**src/rtl/chrom_serial_loader_if.sv**
```systemverilog
// Byte-stream link from the GA host into the chromosome loader.
// The master drives data/valid, the slave answers with ready.
interface chrom_serial_loader_if;
  logic [7:0] s_data;
  logic       s_valid;
  logic       s_ready;

  modport master (output s_data, output s_valid, input s_ready);
  modport slave  (input s_data, input s_valid, output s_ready);
endinterface

```
**src/rtl/chrom_serial_loader.sv**
```systemverilog
// Unpacks a checksummed genotype frame into shadow registers and commits it atomically.
// Optional mid-frame idle abort is built when CHROM_TIMEOUT_EN is defined.
module chrom_serial_loader #(
  parameter int ROW         = 2,
  parameter int COL         = 2,
  parameter int OUT         = 2,
  parameter int BITS_SEL    = 2,
  parameter int TIMEOUT_CYC = 1024,
  localparam int TOTAL      = ROW * COL,
  localparam int SEL_W      = (TOTAL > 1) ? $clog2(TOTAL) : 1,
  localparam int IN_W       = 4 * BITS_SEL,
  localparam int IN_BYTES   = (IN_W + 7) / 8,
  localparam int OUT_BYTES  = (SEL_W + 7) / 8
) (
  input  logic                      clk,
  input  logic                      rst,
  chrom_serial_loader_if.slave      strm,
  output logic [TOTAL*16-1:0]       saidas_LE,
  output logic [TOTAL*IN_W-1:0]     in_chrom,
  output logic [OUT*SEL_W-1:0]      out_chrom,
  output logic                      cfg_valid,
  output logic                      err,
  output logic [1:0]                err_cause,
  output logic                      busy
);

  localparam int TT_BYTES  = TOTAL * 2;
  localparam int IN_TOT    = TOTAL * IN_BYTES;
  localparam int OUT_TOT   = OUT * OUT_BYTES;
  localparam int MAXF      = (TT_BYTES > IN_TOT) ? ((TT_BYTES > OUT_TOT) ? TT_BYTES : OUT_TOT)
                                                 : ((IN_TOT > OUT_TOT) ? IN_TOT : OUT_TOT);
  localparam int CNT_W     = $clog2(MAXF + 1);
  localparam int OSEL_RAW  = 8 * OUT_BYTES;

  localparam logic [CNT_W-1:0]  TT_LAST  = CNT_W'(TT_BYTES - 1);
  localparam logic [CNT_W-1:0]  IN_LAST  = CNT_W'(IN_TOT - 1);
  localparam logic [CNT_W-1:0]  OUT_LAST = CNT_W'(OUT_TOT - 1);
  localparam logic [OSEL_RAW:0] TOTAL_V  = (OSEL_RAW + 1)'(TOTAL);
  localparam logic [7:0]        HDR      = 8'hA5;

  typedef enum logic [2:0] {
    S_IDLE,
    S_TT,
    S_INSEL,
    S_OUTSEL,
    S_CHK,
    S_COMMIT
  } state_t;

  state_t                 state;
  logic [CNT_W-1:0]       cnt;
  logic [7:0]             csum;
  logic                   ready;
  logic                   acc;
  logic [TT_BYTES*8-1:0]  sh_tt;
  logic [IN_TOT*8-1:0]    sh_in;
  logic [OUT_TOT*8-1:0]   sh_out;
  logic [TOTAL*IN_W-1:0]  in_ext;
  logic [OUT*SEL_W-1:0]   out_ext;
  logic                   range_bad;

  assign strm.s_ready = ready;
  assign acc          = strm.s_valid && ready;

  // Range is judged on the full raw selector bytes, before the unused high bits are dropped.
  always_comb begin
    in_ext    = '0;
    out_ext   = '0;
    range_bad = 1'b0;
    for (int i = 0; i < TOTAL; i++) begin
      in_ext[IN_W*i +: IN_W] = sh_in[8*IN_BYTES*i +: IN_W];
    end
    for (int k = 0; k < OUT; k++) begin
      out_ext[SEL_W*k +: SEL_W] = sh_out[OSEL_RAW*k +: SEL_W];
      if ({1'b0, sh_out[OSEL_RAW*k +: OSEL_RAW]} >= TOTAL_V) begin
        range_bad = 1'b1;
      end
    end
  end

`ifdef CHROM_TIMEOUT_EN
  localparam int TMO_W = $clog2(TIMEOUT_CYC + 1);
  localparam logic [TMO_W-1:0] TMO_LAST = TMO_W'(TIMEOUT_CYC - 1);
  logic [TMO_W-1:0] tmo;
`else
  logic [31:0] unused_timeout_cyc;
  assign unused_timeout_cyc = TIMEOUT_CYC;
`endif

  always_ff @(posedge clk) begin
    if (rst) begin
      state     <= S_IDLE;
      cnt       <= '0;
      csum      <= '0;
      ready     <= 1'b1;
      sh_tt     <= '0;
      sh_in     <= '0;
      sh_out    <= '0;
      saidas_LE <= '0;
      in_chrom  <= '0;
      out_chrom <= '0;
      cfg_valid <= 1'b0;
      err       <= 1'b0;
      err_cause <= 2'd0;
      busy      <= 1'b0;
`ifdef CHROM_TIMEOUT_EN
      tmo       <= '0;
`endif
    end else begin
      cfg_valid <= 1'b0;
      err       <= 1'b0;
      case (state)
        S_IDLE: begin
          ready <= 1'b1;
          if (acc && strm.s_data == HDR) begin
            cnt   <= '0;
            csum  <= '0;
            busy  <= 1'b1;
            state <= S_TT;
          end
        end
        S_TT: begin
          if (acc) begin
            for (int b = 0; b < TT_BYTES; b++) begin
              if (cnt == CNT_W'(b)) sh_tt[8*b +: 8] <= strm.s_data;
            end
            csum <= csum ^ strm.s_data;
            if (cnt == TT_LAST) begin
              cnt   <= '0;
              state <= S_INSEL;
            end else begin
              cnt <= cnt + 1'b1;
            end
          end
        end
        S_INSEL: begin
          if (acc) begin
            for (int b = 0; b < IN_TOT; b++) begin
              if (cnt == CNT_W'(b)) sh_in[8*b +: 8] <= strm.s_data;
            end
            csum <= csum ^ strm.s_data;
            if (cnt == IN_LAST) begin
              cnt   <= '0;
              state <= S_OUTSEL;
            end else begin
              cnt <= cnt + 1'b1;
            end
          end
        end
        S_OUTSEL: begin
          if (acc) begin
            for (int b = 0; b < OUT_TOT; b++) begin
              if (cnt == CNT_W'(b)) sh_out[8*b +: 8] <= strm.s_data;
            end
            csum <= csum ^ strm.s_data;
            if (cnt == OUT_LAST) begin
              cnt   <= '0;
              state <= S_CHK;
            end else begin
              cnt <= cnt + 1'b1;
            end
          end
        end
        S_CHK: begin
          // Verdict is registered here so cfg_valid/err are visible during the commit cycle.
          if (acc) begin
            if (strm.s_data != csum) begin
              err       <= 1'b1;
              err_cause <= 2'd1;
            end else if (range_bad) begin
              err       <= 1'b1;
              err_cause <= 2'd2;
            end else begin
              cfg_valid <= 1'b1;
            end
            busy  <= 1'b0;
            ready <= 1'b0;
            state <= S_COMMIT;
          end
        end
        S_COMMIT: begin
          if (cfg_valid) begin
            saidas_LE <= sh_tt;
            in_chrom  <= in_ext;
            out_chrom <= out_ext;
          end
          ready <= 1'b1;
          state <= S_IDLE;
        end
        default: begin
          ready <= 1'b1;
          busy  <= 1'b0;
          state <= S_IDLE;
        end
      endcase

`ifdef CHROM_TIMEOUT_EN
      if (state inside {S_TT, S_INSEL, S_OUTSEL, S_CHK}) begin
        if (acc) begin
          tmo <= '0;
        end else if (tmo == TMO_LAST) begin
          tmo       <= '0;
          err       <= 1'b1;
          err_cause <= 2'd3;
          busy      <= 1'b0;
          cnt       <= '0;
          state     <= S_IDLE;
        end else begin
          tmo <= tmo + 1'b1;
        end
      end else begin
        tmo <= '0;
      end
`endif
    end
  end

endmodule

```
**src/flat_wrapper.sv**
```systemverilog
// flat-port wrapper written by rule: the top's interface ports become plain ports
module chrom_serial_loader_flat 
#(
  parameter int ROW         = 2,
  parameter int COL         = 2,
  parameter int OUT         = 2,
  parameter int BITS_SEL    = 2,
  parameter int TIMEOUT_CYC = 1024,
  localparam int TOTAL      = ROW * COL,
  localparam int SEL_W      = (TOTAL > 1) ? $clog2(TOTAL) : 1,
  localparam int IN_W       = 4 * BITS_SEL,
  localparam int IN_BYTES   = (IN_W + 7) / 8,
  localparam int OUT_BYTES  = (SEL_W + 7) / 8
)
  (clk, rst, saidas_LE, in_chrom, out_chrom, cfg_valid, err, err_cause, busy, strm_s_data, strm_s_valid, strm_s_ready);
  chrom_serial_loader_if strm_i ();
  input  logic clk;
  input  logic rst;
  output logic [TOTAL*16-1:0] saidas_LE;
  output logic [TOTAL*IN_W-1:0] in_chrom;
  output logic [OUT*SEL_W-1:0] out_chrom;
  output logic cfg_valid;
  output logic err;
  output logic [1:0] err_cause;
  output logic busy;
  input wire logic [$bits(strm_i.s_data)-1:0] strm_s_data;
  input wire logic [$bits(strm_i.s_valid)-1:0] strm_s_valid;
  output wire logic [$bits(strm_i.s_ready)-1:0] strm_s_ready;
  assign strm_i.s_data = strm_s_data;
  assign strm_i.s_valid = strm_s_valid;
  assign strm_s_ready = strm_i.s_ready;
  chrom_serial_loader #(.ROW(ROW), .COL(COL), .OUT(OUT), .BITS_SEL(BITS_SEL), .TIMEOUT_CYC(TIMEOUT_CYC)) u_core (.clk(clk), .rst(rst), .strm(strm_i), .saidas_LE(saidas_LE), .in_chrom(in_chrom), .out_chrom(out_chrom), .cfg_valid(cfg_valid), .err(err), .err_cause(err_cause), .busy(busy));
endmodule
```
**config.mk**
```make
export PLATFORM = ihp-sg13g2
export DESIGN_NAME = chrom_serial_loader_flat
export DESIGN_NICKNAME = d
export VERILOG_FILES = /design/src/rtl/chrom_serial_loader_if.sv /design/src/rtl/chrom_serial_loader.sv /design/src/flat_wrapper.sv
export SDC_FILE = /design/constraint.sdc
export NUM_CORES = 1
export LEC_CHECK = 0
export BUFFER_PORTS_ARGS = -buffer_cell sg13g2_buf_2
export CAP_MARGIN = 20
export CORE_ASPECT_RATIO = 1.2
export CORE_MARGIN = 24
export CORE_UTILIZATION = 30
export CTS_CLUSTER_SIZE = 7
export DETAILED_ROUTE_END_ITERATION = 8
export GPL_TIMING_DRIVEN = 0
export PLACE_DENSITY = 0.47
export SYNTH_ARGS = -nofsm -noshare
export SYNTH_HDL_FRONTEND = slang
export SYNTH_SLANG_ARGS = --single-unit
```
**constraint.sdc**
```tcl
create_clock -name clk -period 2.3 [get_ports clk]
set_input_delay 0.575 -clock clk [delete_from_list [all_inputs] [get_ports clk]]
set_output_delay 0.575 -clock clk [all_outputs]
set_load 0.02 [all_outputs]
```
Word-level counts from Yosys, hierarchy flattened --
Index checks and enable logic that the tools add are counted.
Word-level totals: register bits 233, output and inout port bits 106, input bits 11, logic and storage cells 119
Cells by class: mux-type cells 31, add/subtract/negate cells 1, $lt $le $gt $ge 2, bitwise operators 5, equality and inequality tests 23, reductions and logical operators 32
Operators by type and width (number):
- 3-bit AND reduction | 17
- 4-bit two-way mux | 7
- 3-bit two-way mux | 8
- 2-bit by 1-bit inequality test with 1-bit output, second input constant | 9
- 4-bit by 3-bit equality test with 1-bit output, second input constant | 4
- 8-bit by 3-bit >= comparator with 1-bit output, second input constant | 2
- 8-bit two-way mux | 2
- 4-bit case mux with 4 select lines | 1
- 8-bit case mux with 2 select lines | 1
- 3-bit case mux with 5 select lines | 1
- 4-bit by 2-bit equality test with 1-bit output, second input constant | 2
- 8-bit equality test, second input constant | 1
- 8-bit inequality test | 1
- 8-bit AND reduction | 1
- 4-bit OR reduction | 2
- 8-bit XOR | 1
- 1-bit two-way mux | 7
- 3-bit by 2-bit equality test with 1-bit output, second input constant | 2
- 3-bit equality test, second input constant | 2
- 3-bit OR reduction | 2
- 5-bit AND reduction | 1
- 4-bit by 1-bit adder with 4-bit output, second input constant | 1
- 4-bit by 1-bit equality test with 1-bit output, second input constant | 1
- 4-bit logical NOT | 1
- other kinds (10) | 17

Logic depth before layout (Yosys ltp) --
depth after elaboration 5, mapped depth 8, depth with buffers taken out 5

Worst setup path before layout --
No wires, ideal clock.
path kind input to register, start in strm_s_data[6], end reg u_core.cnt[1], data required time 2177 ps, path slack 811 ps, library setup time 123 ps, stages 8, path buffers 3, arrival 1366 ps, cell sequence buf_2 -> nand2b_1 -> nor4_1 -> o21ai_1 -> buf_2 -> buf_4 -> o21ai_1 -> o21ai_1
On the way: word-level cells in the longest chain between the ends 4
RTL lines:
- from (decl) | RTL line flat_wrapper.sv:26 | input wire logic [$bits(strm_i.s_data)-1:0] strm_s_data;
- 8-bit equality test | RTL line chrom_serial_loader.sv:115 | if (acc && strm.s_data == HDR) begin
- 1-bit logical AND | RTL line chrom_serial_loader.sv:115
- 2-bit by 1-bit inequality test with 1-bit output (no line)
- 5-bit AND reduction (no line)
- to (signal assigned) | RTL line chrom_serial_loader.sv:132 | cnt <= cnt + 1'b1;
- to (signal assigned) | RTL line chrom_serial_loader.sv:146 | cnt <= cnt + 1'b1;
- to (signal assigned) | RTL line chrom_serial_loader.sv:160 | cnt <= cnt + 1'b1;
- to (decl) | RTL line chrom_serial_loader.sv:51 | logic [CNT_W-1:0] cnt;
No other way between the ends. A chain may end at the register's enable or synchronous reset.

Worst setup path after layout --
start reg u_core.state[0], end reg u_core.saidas_LE[40]
On the way: word-level cells in the longest chain between the ends 2
RTL lines:
- from (decl) | RTL line chrom_serial_loader.sv:50 | state_t state;
- from (signal assigned) | RTL line chrom_serial_loader.sv:92 | state <= S_IDLE;
- from (signal assigned) | RTL line chrom_serial_loader.sv:119 | state <= S_TT;
- from (signal assigned) | RTL line chrom_serial_loader.sv:130 | state <= S_INSEL;
- 3-bit equality test | RTL line chrom_serial_loader.sv:112 | case (state)
- 2-bit AND reduction (no line)
- to (signal assigned) | RTL line chrom_serial_loader.sv:183 | saidas_LE <= sh_tt;
- to (decl) | RTL line chrom_serial_loader.sv:18 | output logic [TOTAL*16-1:0] saidas_LE,
No other way between the ends.

==> impl_metrics.yaml <==
synthesis:
  yosysUniqueCellTypes: 34
  synthFlopType: "dfrbpq_1"
  synthTopCellsByArea: "dfrbpq_1 (60%), nand2_1 (15%), a21oi_1 (10%), buf_1 (2.2%), buf_2 (1.5%)"
  synthTopCellsByCount: "nand2_1 (389), dfrbpq_1 (233), a21oi_1 (209)"
  synth_top_cell_area_share_pct: 60.1
  syn_area_per_cell_sq_um: 16.9
  ys_seq_elements: 233
  yosysSeqAreaShare_pct: 60.1
  yosysMostFrequentCell: "nand2_1"
  synth_warnings: 1
  syn_inst: 1123
  synth_top_area_cell: "dfrbpq_1"
  netlist_area_sq_um: 19000
clocking:
  cts_root_buffer: "buf_8"
  holdBufCountCts: 0
  clock_sinks: 233
  clk_pin_slew_ns: 0.03
  cts_setup_buffers: 0
  cts_buffers: 43
  clkLatencyLatePin_ns: 0.31
  post_cts_resized: 0
  clk_path_buf_depth: 3
  cts_tree: "done"
  htree_levels: 3
pwr:
  p_leak_nw: 2480
  p_per_area_nw_per_um2: 408
  ir_drop_v: 0.0101
floorplanning:
  initial_core_util_pct: 30.4
  rows: 72
  taps: 0
  fp.dieH_um: 324
  core_sq_um: 62400
  die-area_sq_um: 89800
  die_w_um: 278
  ios: 117
job:
  maxCapViolCount: 0
drt:
  wl_per_cell_um: 29.1
  drc: 0
  drt-metal2-wl_um: 25000
  firstDrtPassIters: 4
  ant_nets: 0
  dr.first_iter.drc_count: 410
  highest_layer: "Metal4"
  wl_metal3_um: 20200
  vias: 8455
  wl_metal4_um: 862
  vias_per_cell: 5.34
  wirelength_um: 46000
global_routing:
  grt_pass1_vias: 8893
  antenna_found_initial: 0
  grt_first_pass_wirelength_um: 67300
  grt_use_total_pct: 6.75
  grt_start_max_net_pins: 9
  grt_overflow_total: 0
setup_path:
  path_cells: "buf_4 -> buf_1 -> inv_1 -> nor2_1 -> and3_1 -> buf_2 -> buf_1 -> buf_2 -> buf_1 -> nand2_1 -> a21oi_1"
  startpoint: "u_core.state[0]"
  critPathBufInv: 7
  required_ns: 2.48
  reg2regPathDepth: 11
  r2r-start: "u_core.state[0]"
  startpoint_type: "flip-flop"
  crit_slowest_cell: "buf_1"
  path_max_fanout: 8
  critPathKind: "flip-flop to flip-flop"
  cp_common_cell: "buf_1"
  critPathCaptureType: "flip-flop"
  critPathMaxStageDelay_ns: 0.29
  cpLargestDelayFamily: "buffers and inverters"
  cp_data_arrival_time_ns: 2.07
  critical_path_depth: 11
final_layout:
  multi_input_comb_area_sq_um: 6710
  num_antenna_cells: 0
  drive_above_1_share_pct: 13.3
  area_growth_pct: 27.6
  fin_nets: 1589
  n_fill_cell: 4012
  register_area_sq_um: 11400
sta:
  drv_fanout: 0
  setup_viol: 0
  tightestPinTransition_ns: 0.459
  timing.final.ws_setup_ns: 0.408
  grt_setup_unrepaired: "false"
  fin_crit_sh_pct: 82.3
  timing.fmax_mhz: 529
  finalHoldViolCount: 0
  fin_crit_ns: 1.89
  relSlewSlack_pct: 81.7
  finalClockSkew_ns: 0.00841
  finalSetupTns_ns: 0
  slew_violations: 0
worst_hold_path:
  min_from: "u_core.in_ext[6]"
  hold_depth: 2
  hold_path.class: "flip-flop to flip-flop"
placement:
  dp_slack_ns: 0.197
  numPortBuffers: 107
  gp_congestion: 0.492
  dp_hpwl_um: 35300
status:
  status: "finished, final reports clean"
[path summary, 6_finish.rpt]
| path | endpoint | slack, ns |
|---|---|---|
| setup reg to reg | u_core.saidas_LE[40] | 0.41 |
| hold reg to reg | u_core.in_chrom[6] | 0.29 |
| hold / removal | u_core.in_chrom[6] | 0.29 |
| setup / recovery | u_core.saidas_LE[40] | 0.41 |
[metal layers]
metal | vias to the layer above | global-route usage, %
Metal5 | - | 0
Metal1 | 4569 | -
Metal4 | 0 | 0.169
Metal2 | 3800 | 16.8
Metal3 | 86 | 10.7
[cells by family after synthesis]
group	Yosys count	share of synthesized area, %
buf+inv	103	4.49
compound gates	231	11.1
flops	233	60.1
xor+xnor	2	0.153
other cells	1	0.0382
simple gates	537	22.6
mux	16	1.53
[layout by cell type (no fill, tap or decap), drive strengths merged]
master  Yosys  routed
buf        96     324
and2        7       7
a21oi     209     209
a22oi       1       1
o21ai      19      19
or3         3       3
a221oi      1       1
nor2       22      22
tiehi       1     233
nor2b      30      30
nand2b     17      17
xor2        1       1
or4         2       2
dfrbpq    233     233
or2         4       4
nand2     395     395
and3        1       1
nor3       10      10
a21o        1       1
nand3      25      25
xnor2       1       1
inv         7       7
nand3b      6       6
nand4       2       2
nor4       13      13
mux2       16      16
[worst reg2reg max path, delay by kind of cell (launching register included)]
family                 cells  stage delay [ns]
and+or+nand+nor            3             0.39
buffers and inverters      7             1.11
AOI/OAI and AO/OA          1             0.08
DFF                        1             0.17
[registers in the layout (all words and copies together) (netlist names), 2 cells and up]
register	count
u_core.sh_out	16
u_core.state	3
u_core.in_chrom	32
u_core.err_cause	2
u_core.csum	8
u_core.sh_tt	64
u_core.saidas_LE	64
u_core.in_ext	32
u_core.cnt	4
u_core.out_chrom	4
[through the flow]
| stage | hold slack (ns) | total power, mW | cells | utilization [%] | cell area, sq um |
|---|---|---|---|---|---|
| floorplan | 0.273 | 5.63 | 1355 | - | 20700 |
| global placement | 0.280 | 5.69 | 1462 | 34.6 | 21600 |
| detailed placement | 0.284 | 5.72 | 1533 | 35.5 | 22200 |
| CTS | 0.287 | 9.96 | 1583 | 38.8 | 24200 |
| global route | 0.304 | 10.1 | 1583 | 38.8 | 24200 |
| finish | 0.287 | 9.89 | 1583 | 38.8 | 24200 |
[final cells by class]
class	count	area share [%]
buffer	96	3.36
inverter	7	0.157
clock buffer	50	8.55
timing repair buffer	178	6.13
tie	233	6.98
sequential	233	47.1
multi-input combinational	786	27.7
[report_power, final]
group          switching, mW  internal (mW)  total (mW)
Clock                   1.35           2.86        4.22
Combinational          0.154         0.0301       0.185
Sequential          0.000106           5.49        5.49
Total                   1.51           8.38        9.89
(Power assumes the default switching activity.)
